This run uses the IHP SG13G2 PDK with a modified .lib file. The gates' delay, capacitance and power values were changed, so the results differ from those of the original IHP SG13G2. The other PDK files (.lef, .gds, wire RC) are unchanged.

<file path="config.mk">
export PLATFORM = ihp-sg13g2
export DESIGN_NAME = inst_encoder
export DESIGN_NICKNAME = d
export VERILOG_FILES = /design/src/rtl/inst_encoder.sv
export SDC_FILE = /design/constraint.sdc
export NUM_CORES = 1
export LEC_CHECK = 0
export BUFFER_PORTS_ARGS = -buffer_cell sg13g2_buf_4
export CAP_MARGIN = 5
export CELL_PAD_IN_SITES_DETAIL_PLACEMENT = 0
export CELL_PAD_IN_SITES_GLOBAL_PLACEMENT = 2
export CORE_ASPECT_RATIO = 1.5
export CORE_MARGIN = 17
export CORE_UTILIZATION = 30
export DETAILED_ROUTE_END_ITERATION = 10
export GPL_ROUTABILITY_DRIVEN = 0
export GPL_TIMING_DRIVEN = 0
export LIB_FILES = /design/modified/sg13g2_stdcell_typ_1p20V_25C.lib
export PLACE_DENSITY_LB_ADDON = 0.1
export SETUP_SLACK_MARGIN = 0.02
export SYNTH_ARGS = -nofsm -noshare
export SYNTH_HDL_FRONTEND = slang
export SYNTH_SLANG_ARGS = --single-unit
</file>
<file path="constraint.sdc">
create_clock -name clk -period 4.4 [get_ports clk]
set_clock_uncertainty 0.15 [all_clocks]
set_input_delay 0.66 -clock clk [delete_from_list [all_inputs] [get_ports clk]]
set_output_delay 0.66 -clock clk [all_outputs]
set_load 0.01 [all_outputs]
</file>
<file path="src/rtl/inst_encoder.sv">
// ---------------------------------------------------------------------------
// inst_encoder
//
// Program loader for instruction memory. Takes field-level RISC-V instruction
// requests over a valid/ready handshake and packs each into a 32-bit R/I/S/J
// word. Words go to consecutive imem addresses. The program is terminated
// with a PAUSE word (32'h0000000F). The last imem slot is always kept free so
// that the terminating PAUSE fits.
//
// Ports:
//   clk, reset       clock; asynchronous active-high reset
//   req_valid/ready  request handshake (ready independent of valid/finish)
//   req_cls          0 IMMALU, 1 REGALU, 2 LOAD, 3 STORE, 4 JAL, 5 JALR,
//                    6 PAUSE, 7 illegal
//   rd, rs1, rs2     register fields
//   funct3, funct7   function codes
//   imm              immediate (I/S use imm[11:0], J uses imm[20:1])
//   finish           terminate the program with a PAUSE word
//   imem_we          one-cycle write strobe per written word
//   imem_addr        byte address of the written word (held between writes)
//   imem_wdata       encoded word (held between writes)
//   count            words written, including the terminating PAUSE
//   done             program terminated; rises with the PAUSE strobe
//   err              sticky flag, set by an illegal request
// ---------------------------------------------------------------------------
module inst_encoder #(
    parameter int          DEPTH     = 64,
    parameter int unsigned BASE_ADDR = 0,
    parameter int          ADDR_W    = 32
) (
    input  logic                       clk,
    input  logic                       reset,
    input  logic                       req_valid,
    output logic                       req_ready,
    input  logic [2:0]                 req_cls,
    input  logic [4:0]                 rd,
    input  logic [4:0]                 rs1,
    input  logic [4:0]                 rs2,
    input  logic [2:0]                 funct3,
    input  logic [6:0]                 funct7,
    input  logic [20:0]                imm,
    input  logic                       finish,
    output logic                       imem_we,
    output logic [ADDR_W-1:0]          imem_addr,
    output logic [31:0]                imem_wdata,
    output logic [$clog2(DEPTH):0]     count,
    output logic                       done,
    output logic                       err
);

    localparam int                CNT_W      = $clog2(DEPTH) + 1;
    localparam logic [CNT_W-1:0]  LAST_SLOT  = CNT_W'(DEPTH - 1);
    localparam logic [31:0]       PAUSE_WORD = 32'h0000000F;

    localparam logic [2:0] CLS_IMMALU  = 3'd0;
    localparam logic [2:0] CLS_REGALU  = 3'd1;
    localparam logic [2:0] CLS_LOAD    = 3'd2;
    localparam logic [2:0] CLS_STORE   = 3'd3;
    localparam logic [2:0] CLS_JAL     = 3'd4;
    localparam logic [2:0] CLS_JALR    = 3'd5;
    localparam logic [2:0] CLS_PAUSE   = 3'd6;
    localparam logic [2:0] CLS_ILLEGAL = 3'd7;

    typedef enum logic [1:0] {
        S_RUN  = 2'd0,
        S_TERM = 2'd1,
        S_DONE = 2'd2
    } state_t;

    state_t              r_state;
    state_t              w_state_nxt;
    logic [ADDR_W-1:0]   r_ptr;
    logic [CNT_W-1:0]    r_count;
    logic                r_we;
    logic [ADDR_W-1:0]   r_addr;
    logic [31:0]         r_wdata;
    logic                r_err;

    logic                w_ready;
    logic                w_accept;
    logic                w_illegal;
    logic                w_write;
    logic [31:0]         w_word;
    logic [31:0]         w_enc;

    // Slot DEPTH-1 is reserved for PAUSE, so requests stop one word early.
    assign w_ready   = (r_state == S_RUN) && (r_count < LAST_SLOT);
    assign w_accept  = req_valid && w_ready;
    assign w_illegal = w_accept && (req_cls == CLS_ILLEGAL);

    // Field packing for the request currently on the bus.
    always_comb begin
        // NOTE: every combinational output gets a default first so no path
        // leaves it unassigned, which would otherwise infer a latch.
        w_enc = PAUSE_WORD;
        case (req_cls)
            CLS_REGALU: w_enc = {funct7, rs2, rs1, funct3, rd, 7'b0110011};
            CLS_IMMALU: begin
                // Shift-immediates carry funct7 above a 5-bit shamt.
                if (funct3 == 3'b001 || funct3 == 3'b101)
                    w_enc = {funct7, imm[4:0], rs1, funct3, rd, 7'b0010011};
                else
                    w_enc = {imm[11:0], rs1, funct3, rd, 7'b0010011};
            end
            CLS_LOAD:   w_enc = {imm[11:0], rs1, funct3, rd, 7'b0000011};
            CLS_JALR:   w_enc = {imm[11:0], rs1, 3'b000, rd, 7'b1100111};
            CLS_STORE:  w_enc = {imm[11:5], rs2, rs1, funct3, imm[4:0], 7'b0100011};
            CLS_JAL:    w_enc = {imm[20], imm[10:1], imm[11], imm[19:12], rd, 7'b1101111};
            CLS_PAUSE:  w_enc = PAUSE_WORD;
            default:    w_enc = PAUSE_WORD;
        endcase
    end

    // State register.
    always_ff @(posedge clk or posedge reset) begin
        // NOTE: clocked state uses non-blocking assignments so every register
        // samples pre-edge values regardless of statement order.
        if (reset) r_state <= S_RUN;
        else       r_state <= w_state_nxt;
    end

    // Next-state logic. An accept on the finish edge defers PAUSE by a cycle.
    always_comb begin
        w_state_nxt = r_state;
        case (r_state)
            S_RUN:   if (finish) w_state_nxt = w_accept ? S_TERM : S_DONE;
            S_TERM:  w_state_nxt = S_DONE;
            S_DONE:  w_state_nxt = S_DONE;
            default: w_state_nxt = S_RUN;
        endcase
    end

    // Output logic: what, if anything, is written on this edge.
    always_comb begin
        w_write = 1'b0;
        w_word  = w_enc;
        case (r_state)
            S_RUN: begin
                if (w_accept) begin
                    w_write = !w_illegal;
                end else if (finish) begin
                    w_write = 1'b1;
                    w_word  = PAUSE_WORD;
                end
            end
            S_TERM: begin
                w_write = 1'b1;
                w_word  = PAUSE_WORD;
            end
            default: w_write = 1'b0;
        endcase
    end

    // Write port, pointer and counters.
    always_ff @(posedge clk or posedge reset) begin
        if (reset) begin
            r_we    <= 1'b0;
            r_addr  <= '0;
            r_wdata <= '0;
            r_ptr   <= ADDR_W'(BASE_ADDR);
            r_count <= '0;
            r_err   <= 1'b0;
        end else begin
            r_we <= w_write;
            if (w_write) begin
                r_addr  <= r_ptr;
                r_wdata <= w_word;
                r_ptr   <= r_ptr + ADDR_W'(4);
                r_count <= r_count + 1'b1;
            end
            if (w_illegal) r_err <= 1'b1;
        end
    end

    assign req_ready  = w_ready;
    assign imem_we    = r_we;
    assign imem_addr  = r_addr;
    assign imem_wdata = r_wdata;
    assign count      = r_count;
    // DONE is entered on the same edge that registers the PAUSE strobe.
    assign done       = (r_state == S_DONE);
    assign err        = r_err;

endmodule

</file>
<file path="ihp-sg13g2_excerpts/config.mk">
# Some lines of ihp-sg13g2/config.mk
# The design's config.mk overrides what is set with ?=.
export DONT_USE_CELLS += \
sg13g2_lgcp_1 \
sg13g2_sighold \
sg13g2_slgcp_1 \
sg13g2_dfrbp_2
export IO_PLACER_V ?= Metal2
export IO_PLACER_H ?= Metal3
export CORE_MARGIN ?= 17.5
export PLACE_DENSITY ?= 0.65
export MIN_ROUTING_LAYER    ?= Metal2
export MAX_ROUTING_LAYER    ?= Metal5
</file>
<file path="ihp-sg13g2_excerpts/tech.lef">
# Some lines of ihp-sg13g2/lef/sg13g2_tech.lef
LAYER Metal2
  TYPE ROUTING ;
  DIRECTION VERTICAL ;
  PITCH 0.48 ;
  WIDTH 0.20 ;
END Metal2
LAYER Metal3
  TYPE ROUTING ;
  DIRECTION HORIZONTAL ;
  PITCH 0.42 ;
  WIDTH 0.20 ;
END Metal3
LAYER Metal4
  TYPE ROUTING ;
  DIRECTION VERTICAL ;
  PITCH 0.48 ;
  WIDTH 0.20 ;
END Metal4
LAYER Metal5
  TYPE ROUTING ;
  DIRECTION HORIZONTAL ;
  PITCH 0.42 ;
  WIDTH 0.20 ;
END Metal5
# Some lines of ihp-sg13g2/lef/sg13g2_stdcell.lef
SITE CoreSite
  CLASS CORE ;
  SIZE 0.48 BY 3.78 ;
END CoreSite
</file>
<file path="ihp-sg13g2_excerpts/setRC.tcl">
# Some lines of ihp-sg13g2/setRC.tcl
# Resistance in kohm and capacitance in pF, per um of wire. Final timing uses extracted values instead.
set_layer_rc -layer Metal2 -resistance 2.53519E-03 -capacitance 1.69121E-04
set_layer_rc -layer Metal3 -resistance 1.54329E-03 -capacitance 1.82832E-04
set_layer_rc -layer Metal4 -resistance 6.31424E-04 -capacitance 1.66454E-04
set_layer_rc -layer Metal5 -resistance 6.84051E-04 -capacitance 8.57431E-05
set_wire_rc -signal -resistance 2.07259E-03 -capacitance 1.73072E-04
set_wire_rc -clock -resistance 2.48603E-03 -capacitance 1.44812E-04
</file>
<file path="ihp-sg13g2_excerpts/modified/cells.lib">
/* modified .lib (not the original values) */
/* Excerpt of the modified library that the flow read. It holds, for a selection of cell families,
   the type with the most total area after synthesis. It also covers part of the worst setup path
   after layout. Some of that path's arcs have their delay table, with only the index points near
   the path's slews and loads. The other tables are samples, cut to their first index points.
   Everything else is left out. */
/* /design/modified/sg13g2_stdcell_typ_1p20V_25C.lib (modified) */
library (sg13g2_stdcell_typ_1p20V_25C) {
  delay_model : table_lookup;
  capacitive_load_unit (1,pf);
  leakage_power_unit : "1pW";
  time_unit : "1ns";
  voltage_unit : "1V";
  input_threshold_pct_fall : 50;
  input_threshold_pct_rise : 50;
  nom_voltage : 1.2;
  output_threshold_pct_fall : 50;
  output_threshold_pct_rise : 50;
  slew_lower_threshold_pct_fall : 20;
  slew_lower_threshold_pct_rise : 20;
  slew_upper_threshold_pct_fall : 80;
  slew_upper_threshold_pct_rise : 80;
  power_lut_template (POWER_7x7ds1) {
    variable_1 : input_transition_time;
    variable_2 : total_output_net_capacitance;
  }
  lu_table_template (TIMING_DELAY_7x7ds1) {
    variable_1 : input_net_transition;
    variable_2 : total_output_net_capacitance;
  }
  power_lut_template (passive_POWER_7x1ds1) {
    variable_1 : input_transition_time;
  }
  cell (sg13g2_a21o_1) {
    area : 12.7008;
    cell_leakage_power : 64.9014;
    pin (X) {
      direction : "output";
      function : "((A1*A2)+B1)";
      timing () {
        related_pin : "A1";
        timing_sense : positive_unate;
        timing_type : combinational;
        cell_rise (TIMING_DELAY_7x7ds1) {
          index_1 ("0.0186, 0.0966, 0.174");
          index_2 ("0.001, 0.0234");
          values ( \
            "0.155076, 0.290803", \
            "0.223955, 0.359921", \
            "0.272769, 0.410892" \
          );
        }
      }
    }
    pin (A1) {
      direction : "input";
      capacitance : 0.00301651;
    }
    pin (A2) {
      direction : "input";
      capacitance : 0.00311615;
    }
    pin (B1) {
      direction : "input";
      capacitance : 0.00292111;
    }
  }
  cell (sg13g2_and2_1) {
    area : 9.072;
    cell_leakage_power : 59.1723;
    pin (X) {
      direction : "output";
      function : "(A*B)";
      timing () {
        related_pin : "A";
        timing_sense : positive_unate;
        timing_type : combinational;
        cell_rise (TIMING_DELAY_7x7ds1) {
          index_1 ("0.0186, 0.0966");
          index_2 ("0.001, 0.0234, 0.039");
          values ( \
            "0.133258, 0.271515, 0.359358", \
            "0.197959, 0.338172, 0.425863" \
          );
        }
      }
    }
    pin (A) {
      direction : "input";
      capacitance : 0.00282224;
    }
    pin (B) {
      direction : "input";
      capacitance : 0.00281509;
    }
  }
  cell (sg13g2_buf_1) {
    area : 7.2576;
    pin (X) {
      direction : "output";
      function : "A";
      timing () {
        related_pin : "A";
        timing_sense : positive_unate;
        timing_type : combinational;
        cell_fall (TIMING_DELAY_7x7ds1) {
          index_1 ("0.0966, 0.174, 0.3294, 0.6408");
          index_2 ("0.001, 0.0234, 0.039, 0.0648");
          values ( \
            "0.13506, 0.224575, 0.279794, 0.37055", \
            "0.166565, 0.258273, 0.313665, 0.404662", \
            "0.209706, 0.307451, 0.362692, 0.45379", \
            "0.266499, 0.37489, 0.430187, 0.521068" \
          );
        }
      }
    }
    pin (A) {
      direction : "input";
      capacitance : 0.00323665;
    }
  }
  cell (sg13g2_buf_4) {
    area : 14.5152;
    pin (X) {
      direction : "output";
      function : "A";
      timing () {
        related_pin : "A";
        timing_sense : positive_unate;
        timing_type : combinational;
        cell_rise (TIMING_DELAY_7x7ds1) {
          index_1 ("0.0966, 0.174, 0.3294");
          index_2 ("0.001, 0.0936, 0.156");
          values ( \
            "0.177848, 0.299179, 0.368372", \
            "0.224469, 0.349708, 0.418634", \
            "0.293905, 0.427622, 0.494804" \
          );
        }
      }
    }
    pin (A) {
      direction : "input";
      capacitance : 0.00529407;
    }
  }
  cell (sg13g2_buf_8) {
    area : 23.5872;
    cell_leakage_power : 339.418;
    pin (X) {
      direction : "output";
      function : "A";
    }
    pin (A) {
      direction : "input";
      capacitance : 0.0122491;
    }
  }
  cell (sg13g2_dfrbpq_1) {
    area : 48.9888;
    cell_leakage_power : 367.572;
    pin (Q) {
      direction : "output";
      function : "IQ";
      timing () {
        related_pin : "CLK";
        timing_sense : non_unate;
        timing_type : rising_edge;
        cell_rise (TIMING_DELAY_7x7ds1) {
          index_1 ("0.0186, 0.0966");
          index_2 ("0.039, 0.0648, 0.108");
          values ( \
            "0.492662, 0.62634, 0.848688", \
            "0.563829, 0.696842, 0.919337" \
          );
        }
      }
    }
    pin (CLK) {
      direction : "input";
      capacitance : 0.00265889;
      internal_power () {
        rise_power (passive_POWER_7x1ds1) {
          index_1 ("0.0186, 0.0966, 0.174");
          values ( \
            "0.0127038, 0.0122596, 0.0122899" \
          );
        }
      }
    }
    pin (D) {
      direction : "input";
      capacitance : 0.00136284;
    }
    pin (RESET_B) {
      direction : "input";
      capacitance : 0.00488319;
    }
    ff (IQ,IQN) {
      clear : "RESET_B'";
      clocked_on : "CLK";
      next_state : "D";
    }
  }
  cell (sg13g2_inv_1) {
    area : 5.4432;
    cell_leakage_power : 23.9412;
    pin (Y) {
      direction : "output";
      function : "!(A)";
      timing () {
        related_pin : "A";
        timing_sense : negative_unate;
        timing_type : combinational;
        cell_fall (TIMING_DELAY_7x7ds1) {
          index_1 ("0.174, 0.3294, 0.6408, 1.263");
          index_2 ("0.001, 0.0234");
          values ( \
            "0.0801468, 0.241513", \
            "0.101709, 0.322516", \
            "0.13128, 0.442166", \
            "0.170003, 0.60807" \
          );
        }
      }
    }
    pin (A) {
      direction : "input";
      capacitance : 0.00278143;
    }
  }
  cell (sg13g2_mux2_1) {
    area : 18.144;
    cell_leakage_power : 147.803;
    pin (X) {
      direction : "output";
      function : "(!S*A0)+(S*A1)";
      timing () {
        related_pin : "A0";
        timing_sense : positive_unate;
        timing_type : combinational;
        cell_rise (TIMING_DELAY_7x7ds1) {
          index_1 ("0.0186, 0.0966, 0.174");
          index_2 ("0.001, 0.0234");
          values ( \
            "0.153192, 0.290128", \
            "0.222054, 0.359635", \
            "0.268915, 0.408227" \
          );
        }
      }
      internal_power () {
        related_pin : "S";
        rise_power (POWER_7x7ds1) {
          index_1 ("0.0186, 0.0966, 0.174");
          index_2 ("0.001, 0.0234, 0.039");
          values ( \
            "0.0180628, 0.0188202, 0.0188749", \
            "0.017881, 0.0186, 0.0187162", \
            "0.0178189, 0.018397, 0.0185196" \
          );
        }
      }
    }
    pin (A0) {
      direction : "input";
      capacitance : 0.00336447;
    }
    pin (A1) {
      direction : "input";
      capacitance : 0.00349038;
    }
    pin (S) {
      direction : "input";
      capacitance : 0.00611088;
    }
  }
  cell (sg13g2_nand3_1) {
    area : 9.072;
    cell_leakage_power : 35.7458;
    pin (Y) {
      direction : "output";
      function : "!(A*B*C)";
      timing () {
        related_pin : "A";
        timing_sense : negative_unate;
        timing_type : combinational;
        cell_rise (TIMING_DELAY_7x7ds1) {
          index_1 ("0.0186, 0.0966, 0.174");
          index_2 ("0.001, 0.0234");
          values ( \
            "0.0271557, 0.0947504", \
            "0.0522519, 0.14031", \
            "0.0647051, 0.176514" \
          );
        }
      }
    }
    pin (A) {
      direction : "input";
      capacitance : 0.00385889;
    }
    pin (B) {
      direction : "input";
      capacitance : 0.00403272;
    }
    pin (C) {
      direction : "input";
      capacitance : 0.00399209;
    }
  }
  cell (sg13g2_nor2_1) {
    area : 7.2576;
    cell_leakage_power : 29.8525;
    pin (Y) {
      direction : "output";
      function : "!(A+B)";
      timing () {
        related_pin : "B";
        timing_sense : negative_unate;
        timing_type : combinational;
        cell_rise (TIMING_DELAY_7x7ds1) {
          index_1 ("0.174, 0.3294");
          index_2 ("0.001, 0.0234, 0.039");
          values ( \
            "0.12368, 0.413786, 0.573876", \
            "0.153189, 0.516016, 0.692657" \
          );
        }
      }
    }
    pin (A) {
      direction : "input";
      capacitance : 0.00301027;
    }
    pin (B) {
      direction : "input";
      capacitance : 0.00288987;
    }
  }
  cell (sg13g2_o21ai_1) {
    area : 9.072;
    cell_leakage_power : 73.4512;
    pin (Y) {
      direction : "output";
      function : "!((A1+A2)*B1)";
      timing () {
        related_pin : "A1";
        timing_sense : negative_unate;
        timing_type : combinational;
        cell_rise (TIMING_DELAY_7x7ds1) {
          index_1 ("0.0186, 0.0966, 0.174");
          index_2 ("0.001, 0.0234, 0.039");
          values ( \
            "0.128336, 0.429364, 0.635489", \
            "0.183069, 0.491581, 0.69825", \
            "0.218657, 0.544829, 0.752254" \
          );
        }
      }
    }
    pin (A1) {
      direction : "input";
      capacitance : 0.0032704;
    }
    pin (A2) {
      direction : "input";
      capacitance : 0.00324038;
    }
    pin (B1) {
      direction : "input";
      capacitance : 0.00311334;
    }
  }
  cell (sg13g2_or2_1) {
    area : 9.072;
    cell_leakage_power : 83.8734;
    pin (X) {
      direction : "output";
      function : "(A+B)";
      timing () {
        related_pin : "A";
        timing_sense : positive_unate;
        timing_type : combinational;
        cell_rise (TIMING_DELAY_7x7ds1) {
          index_1 ("0.0186, 0.0966, 0.174");
          index_2 ("0.001, 0.0234");
          values ( \
            "0.102587, 0.222661", \
            "0.170225, 0.291251", \
            "0.213845, 0.336452" \
          );
        }
      }
    }
    pin (A) {
      direction : "input";
      capacitance : 0.00269094;
    }
    pin (B) {
      direction : "input";
      capacitance : 0.00250386;
    }
  }
  cell (sg13g2_tielo) {
    area : 7.2576;
    cell_leakage_power : 35.8658;
    pin (L_LO) {
      direction : "output";
      function : "0";
    }
  }
  cell (sg13g2_xnor2_1) {
    area : 14.5152;
    cell_leakage_power : 99.3312;
    pin (Y) {
      direction : "output";
      function : "!(A^B)";
      timing () {
        related_pin : "A";
        timing_sense : non_unate;
        timing_type : combinational;
        cell_rise (TIMING_DELAY_7x7ds1) {
          index_1 ("0.0186, 0.0966, 0.174");
          index_2 ("0.001, 0.0234, 0.039");
          values ( \
            "0.0859458, 0.294536, 0.436628", \
            "0.129462, 0.345361, 0.488029", \
            "0.156495, 0.38926, 0.53316" \
          );
        }
      }
      internal_power () {
        related_pin : "B";
        rise_power (POWER_7x7ds1) {
          index_1 ("0.0186, 0.0966");
          index_2 ("0.001, 0.0234, 0.039");
          values ( \
            "0.00970469, 0.00966435, 0.00944418", \
            "0.00929331, 0.00948565, 0.00943891" \
          );
        }
      }
    }
    pin (A) {
      direction : "input";
      capacitance : 0.00607153;
    }
    pin (B) {
      direction : "input";
      capacitance : 0.00549537;
    }
  }
}
</file>
(results with the modified .lib)
Word-level counts from Yosys, hierarchy flattened
Cells that the tools add are included.
{"block": "classes", "n_eq_ne": 11, "multipliers": 0, "n_lt_le_gt_ge": 1, "n_div": 0, "reduce_logical": 8, "muxes": 11, "shift": 0, "n_bitwise": 0, "n_addsub": 2}
{"operator": "case mux 32 bit (6 select lines)", "n": 1}
{"operator": "2-to-1 mux 32 bit", "n": 3}
{"operator": "case mux 32 bit (2 select lines)", "n": 1}
{"operator": "adder 32 x 3 -> 32 bit, second input constant", "n": 1}
{"operator": "== test 3 bit, second input constant", "n": 4}
{"operator": "adder 7 x 1 -> 7 bit, second input constant", "n": 1}
{"operator": "< comparator 7 x 6 -> 1 bit, second input constant", "n": 1}
{"operator": "== test 3 x 1 -> 1 bit, second input constant", "n": 2}
{"operator": "== test 3 x 2 -> 1 bit, second input constant", "n": 2}
{"operator": "2-to-1 mux 2 bit", "n": 2}
{"operator": "case mux 2 bit (2 select lines)", "n": 1}
{"operator": "logical AND 1 bit", "n": 3}
{"operator": "logical NOT 3 bit", "n": 1}
{"operator": "== test 2 x 1 -> 1 bit, second input constant", "n": 1}
{"operator": "== test 2 bit, second input constant", "n": 1}
{"operator": "logical NOT 2 bit", "n": 1}
{"operator": "2-to-1 mux 1 bit", "n": 2}
{"operator": "!= test 2 bit, second input constant", "n": 1}
{"operator": "case mux 1 bit (2 select lines)", "n": 1}
{"operator": "OR reduction 2 bit", "n": 1}
{"operator": "logical NOT 1 bit", "n": 1}
{"operator": "logical OR 1 bit", "n": 1}
{"block": "word_totals", "ramBits": 0, "out_inout_bits": 75, "latch_bits": 0, "mem_bits_ro": 0, "reg_bits": 107, "wordCells": 40, "in_bits": 53, "n_memories": 0}

Logic depth before layout (Yosys ltp)
{"block": "logic_depth", "word_depth": 7, "ltp_mapped": 9, "depth_no_buf": 5}

Least setup slack after synthesis
Ideal clock, no wire load.
{"block": "synth_path", "path_kind": "input port to flip-flop", "startpoint": "input port req_cls[0]", "endpoint": "register r_addr[2], in the netlist imem_addr[2]", "cell_stages": 9, "t_arrival_ps": 2499, "path_slack_ps": 1500, "path_cell_list": "buf_2 > inv_2 > nor4_1 > a221oi_1 > buf_2 > nand2_2 > buf_8 > buf_8 > mux2_1"}
{"block": "synth_via", "elab_chain_len": 5}
{"element": "from (decl)", "line_no": "35", "text": "input logic [2:0] req_cls,"}
{"element": "== test 3 bit", "line_no": "89", "text": "assign w_illegal = w_accept && (req_cls == CLS_ILLEGAL);"}
{"element": "logical AND 1 bit", "line_no": "89"}
{"element": "logical NOT 1 bit", "line_no": "140", "text": "w_write = !w_illegal;"}
{"element": "2-to-1 mux 1 bit", "line_no": "139", "text": "if (w_accept) begin"}
{"element": "case mux 1 bit (2 select lines)", "line_no": "137", "text": "case (r_state)"}
{"element": "to (signal assigned)", "line_no": "166", "text": "r_addr <= r_ptr;"}
{"element": "to (decl)", "line_no": "75", "text": "logic [ADDR_W-1:0] r_addr;"}
No other way between the ends.
A chain may end at the register's enable or synchronous reset.

Worst setup path after layout
{"block": "layout_path", "startpoint": "register r_state[1]", "endpoint": "output port done"}
{"block": "layout_via", "elab_chain_len": 1}
{"element": "from (decl)", "line_no": "70", "text": "state_t r_state;"}
{"element": "from (signal assigned)", "line_no": "119", "text": "else r_state <= w_state_nxt;"}
{"element": "== test 2 bit", "line_no": "181", "text": "assign done = (r_state == S_DONE);"}
{"element": "to (decl)", "line_no": "47", "text": "output logic done,"}
No other way between the ends.

The excerpt's cells in the synthesized netlist
{"cell": "dfrbpq_1", "n": 102, "area_um2": 4996.9}
{"cell": "mux2_1", "n": 42, "area_um2": 762.0}
{"cell": "xnor2_1", "n": 37, "area_um2": 537.1}
{"cell": "nand3_1", "n": 25, "area_um2": 226.8}
{"cell": "a21o_1", "n": 17, "area_um2": 215.9}
{"cell": "nor2_1", "n": 27, "area_um2": 196.0}
{"cell": "and2_1", "n": 20, "area_um2": 181.4}
{"cell": "buf_8", "n": 6, "area_um2": 141.5}
{"cell": "buf_1", "n": 19, "area_um2": 137.9}
{"cell": "o21ai_1", "n": 14, "area_um2": 127.0}
{"cell": "inv_1", "n": 15, "area_um2": 81.6}
{"cell": "or2_1", "n": 5, "area_um2": 45.4}
{"cell": "tielo", "n": 1, "area_um2": 7.3}
{"cell": "other types (18)", "n": 119, "area_um2": 1182.3}
{"cell": "all cells", "n": 449, "area_um2": 8839.0}

Worst setup path after layout, arc by arc
Loads are pin plus wire capacitance. Wire resistance can move a delay away from a plain table lookup.
{"block": "layout_launch", "path_kind": "flip-flop to output port", "launch_clk_at_ns": 0.5947}
{"cell": "dfrbpq_1", "arc": "CLK->Q", "edges": "rise->rise", "wire_delay_in_ns": 0.0000, "in_slew_ns": 0.0610, "fanout": 7, "output_load_pF": 0.0465, "cell_delay_ns": 0.5699}
{"cell": "inv_1", "arc": "A->Y", "edges": "rise->fall", "wire_delay_in_ns": 0.0004, "in_slew_ns": 0.3590, "fanout": 2, "output_load_pF": 0.0114, "cell_delay_ns": 0.2112}
{"cell": "buf_1", "arc": "A->X", "edges": "fall->fall", "wire_delay_in_ns": 0.0000, "in_slew_ns": 0.1589, "fanout": 3, "output_load_pF": 0.0236, "cell_delay_ns": 0.2522}
{"cell": "buf_1", "arc": "A->X", "edges": "fall->fall", "wire_delay_in_ns": 0.0003, "in_slew_ns": 0.1275, "fanout": 8, "output_load_pF": 0.0555, "cell_delay_ns": 0.3512}
{"cell": "buf_1", "arc": "A->X", "edges": "fall->fall", "wire_delay_in_ns": 0.0004, "in_slew_ns": 0.2782, "fanout": 3, "output_load_pF": 0.0225, "cell_delay_ns": 0.2870}
{"cell": "buf_1", "arc": "A->X", "edges": "fall->fall", "wire_delay_in_ns": 0.0001, "in_slew_ns": 0.1294, "fanout": 8, "output_load_pF": 0.0609, "cell_delay_ns": 0.3702}
{"cell": "nor2_1", "arc": "B->Y", "edges": "fall->rise", "wire_delay_in_ns": 0.0021, "in_slew_ns": 0.3044, "fanout": 1, "output_load_pF": 0.0092, "cell_delay_ns": 0.2764}
{"cell": "buf_4", "arc": "A->X", "edges": "rise->rise", "wire_delay_in_ns": 0.0001, "in_slew_ns": 0.2341, "fanout": 1, "output_load_pF": 0.0126, "cell_delay_ns": 0.2674}
{"block": "layout_path_end", "t_arrival_ns": 3.1838, "t_required_ns": 3.5900, "path_slack_ns": 0.4062}

(results with the modified .lib)
==> summary.md <==
| Metric | Value |
|---|---|
| Status | `finished, violations left` |
| Failing checks | `max-fanout violations` |
| First-pass GRT wire length | `31,100 um` |
| # diodes | `0` |
| CTS H-tree lvls | `4` |
| Die W | `roughly 170 um` |
| Gr ovfl total | `0` |
| CTS resizes | `0` |
| DRC viols | `0` |
| Fmax | `between 0.2 and 0.3 GHz` |
| Crit path kind | `reg2out` |
| CTS max path bufs | `2` |
| Fill cells | `~1,800` |
| Prevailing post-synth register cell | `dfrbpq_1` |
| IO buf count | `123` |
| Library cells used by synthesis | `31` |
| Hpwl dp | `16,500 um` |
| Synth Register Bits | `approximately 100` |
| LEAKAGE | `~700 nW` |
| Min Hold Slack | `roughly 0.34 ns` |
| Worst path slowest cell | `dfrbpq_1` |
| HP Class | `in2reg` |
| Final nets | `684` |
| Register area | `5000 um2` |
| Multi-input gate area | `3390 um2` |
| Final ANT Viol Nets | `0` |
| CP Cell Sequence | `inv_1 > buf_1 > buf_1 > buf_1 > buf_1 > nor2_1 > buf_4` |
| Tapcell count | `0` |
| Post-CTS Hold Fix Bufs | `0` |
| Clock Latency Late Sink | `~0.60 ns` |
| Site Rows | `55` |
| Worst-Margin Slew | `0.707 ns` |
| Startpoint types | `flop` |
| Mapped Cells | `449` |
| Max-fanout violation count | `1` |
| Placed cells | `approximately 600` |
| Min Clock Period, post-route | `~4 ns` |
| Critical Path AT | `roughly 3.2 ns` |
| Critical path buffer and inverter count | `6` |
| First drt pass iteration count | `4` |
| Reg clk slew, reported paths | `0.06 ns` |
| Root Driver | `buf_8` |
| Share of cells above drive strength 1 | `24.9%` |
| Area of the core | `about 29,000 um2` |
| Worst Setup End Kind | `output pin` |
| Crit-path leading delay family | `buffers and inverters` |
| Crit-path max FO | `8` |
| WL/cell | `between 30 and 40 um` |
| Commonest non-fill, non-tap cell in the layout | `buf_4` |
| Ports | `roughly 130` |
| CTS Sinks | `slightly above 100` |
| Seq/Total Area, Yosys | `approximately 57%` |
| Power Total | `4.44 mW` |
| Starting Density | `a little under a third` |
| DIE AREA | `roughly 43,000 um2` |
| Rel. slew slack | `about 70%` |
| Crit path depth | `7` |
| Via density | `5.89` |
| Final Hold Vio Count | `0` |
| Total CTS buffers | `17` |
| Post-synth top area share | `between 50% and 60%` |
| Crit path top cell by count | `buf_1` |
| Number of global-route vias before repair | `about 4,200` |
| Top post-synthesis cells by area | `dfrbpq_1 (57%), mux2_1 (8.6%), xnor2_1 (6.1%), nand3_1 (2.6%), a21o_1 (2.4%)` |
| Fin crit share | `between 90% and 100%` |
| Worst Reg-to-Reg Cells | `10` |
| Die H | `244 um` |
| CP max stage delay | `roughly 0.57 ns` |
| Vias | `around 3,800` |
| RSZ-0062 raised after global routing | `no` |
| Final WL | `20,500 um` |
| Worst-case vdd ir drop | `approximately 0.0044 V` |
| Largest net degree at the start of global routing | `17` |
| Post-route insts no fill | `639` |
| Critical path required time | `around 3.6 ns` |
| Pwr Density | `379 nW/um2` |
| Core Util, Final | `40.4%` |
| Final Setup Violations | `0` |
| Area Overhead vs Synth | `32.6%` |
| Syn_area_per_cell | `roughly 20 um2` |
| Setup Buffers After CTS | `0` |
| Max Cap Viol | `0` |
| CTS tree | `built` |
| Cell taking the most area after synthesis | `dfrbpq_1` |
| Yosys warns | `1` |
| GRT Util Overall | `6.73%` |
| Initial antenna violation count | `0` |
| Hold depth | `3` |
| Cell Area, Synth | `8840 um2` |
| Fin. max-slew vios | `0` |
| Most frequent cells in the layout | `buf_4 (123), dfrbpq_1 (102), buf_1 (58), mux2_1 (42), xnor2_1 (37)` |
| DR iter-0 viols | `approximately 140` |
[final cells by class]
class / count / area share, %
flip-flops and latches: 102 / 42.6
multi-input cells: 297 / 29.0
repair buffers: 162 / 17.6
clock buffers: 17 / 6.39
plain buffers: 33 / 3.00
inverters: 16 / 0.759
clock inverters: 10 / 0.464
tie cells: 2 / 0.124
[per-stage QoR]
step                      area [um2]  setup TNS [ns]  worst slack (ns)
after global routing           11700               0            0.0453
after detailed placement       10900               0             0.137
after global placement         10600         -127.44             -1.30
after floorplan                 8850               0             0.159
after CTS                      11700               0             0.283
final                          11700               0             0.406
[power by group]
group          internal (mW)  switching, mW
registers               1.78          0.121
logic                  0.767          0.345
clock network           1.11          0.319
total                   3.66          0.785
[routing by layer]
| layer | share of wire [%] | up-vias | wire length [um] | track usage [%] |
|---|---|---|---|---|
| Metal3 | 43 | 23 | 8830 | 10.0 |
| Metal2 | 57 | 1731 | 11600 | 17.9 |
| Metal5 | 0 | - | 0 | 0 |
| Metal1 | - | 2008 | - | - |
| Metal4 | 0.21 | 0 | 42 | 0 |
[Yosys cell counts (5+ instances only)]
cell type and n:
o21ai_1 14, a21oi_1 15, nand4_1 12, or2_1 5, buf_8 6, mux2_1 42, nor2b_1 9, a22oi_1 19
buf_1 19, nand2_1 17, nor3_1 13, dfrbpq_1 102, inv_1 15, nand3_1 25, nand2b_1 7, nor2_1 27
xnor2_1 37, and2_1 20, buf_2 8, a21o_1 17
[cell families (layout without fill, tap and decap cells)]
family	Yosys count	after routing	synth area share, %
and+or+nand+nor	149	149	15.3
AOI/OAI and AO/OA	69	69	8.41
xor gates and xnor gates	37	37	6.08
DFF	102	102	56.5
muxes	42	42	8.62
buffers and inverters	49	238	4.99
other	1	2	0.0821
[worst paths after layout]
kind                               startpoint              to  slack (ns)
worst max-delay path               r_state[1]            done        0.41
worst min-delay path                  imm[20]  imem_wdata[31]        0.34
worst max register to register       count[0]    imem_addr[2]        0.90
worst min register to register  imem_wdata[1]   imem_wdata[1]        0.39
max in group asynchronous               reset   imem_addr[15]        2.41
min in group asynchronous               reset       r_ptr[16]        0.74
[state kept, by name, summed over array words and instances (netlist names)]
register and count:
count 7, err 1, imem_addr 30, imem_wdata 31, imem_we 1, r_ptr 30
r_state 2
[worst register-to-register path, delay by kind of cell (launching register included)]
kind | cells | stage delay (ns)
buffers and inverters | 5 | 1.27
flip-flops | 1 | 0.49
AND/OR/NAND/NOR | 3 | 0.64
multiplexers | 1 | 0.41
AO/OA/AOI/OAI | 1 | 0.30
Power figures use the tool's default switching activity.
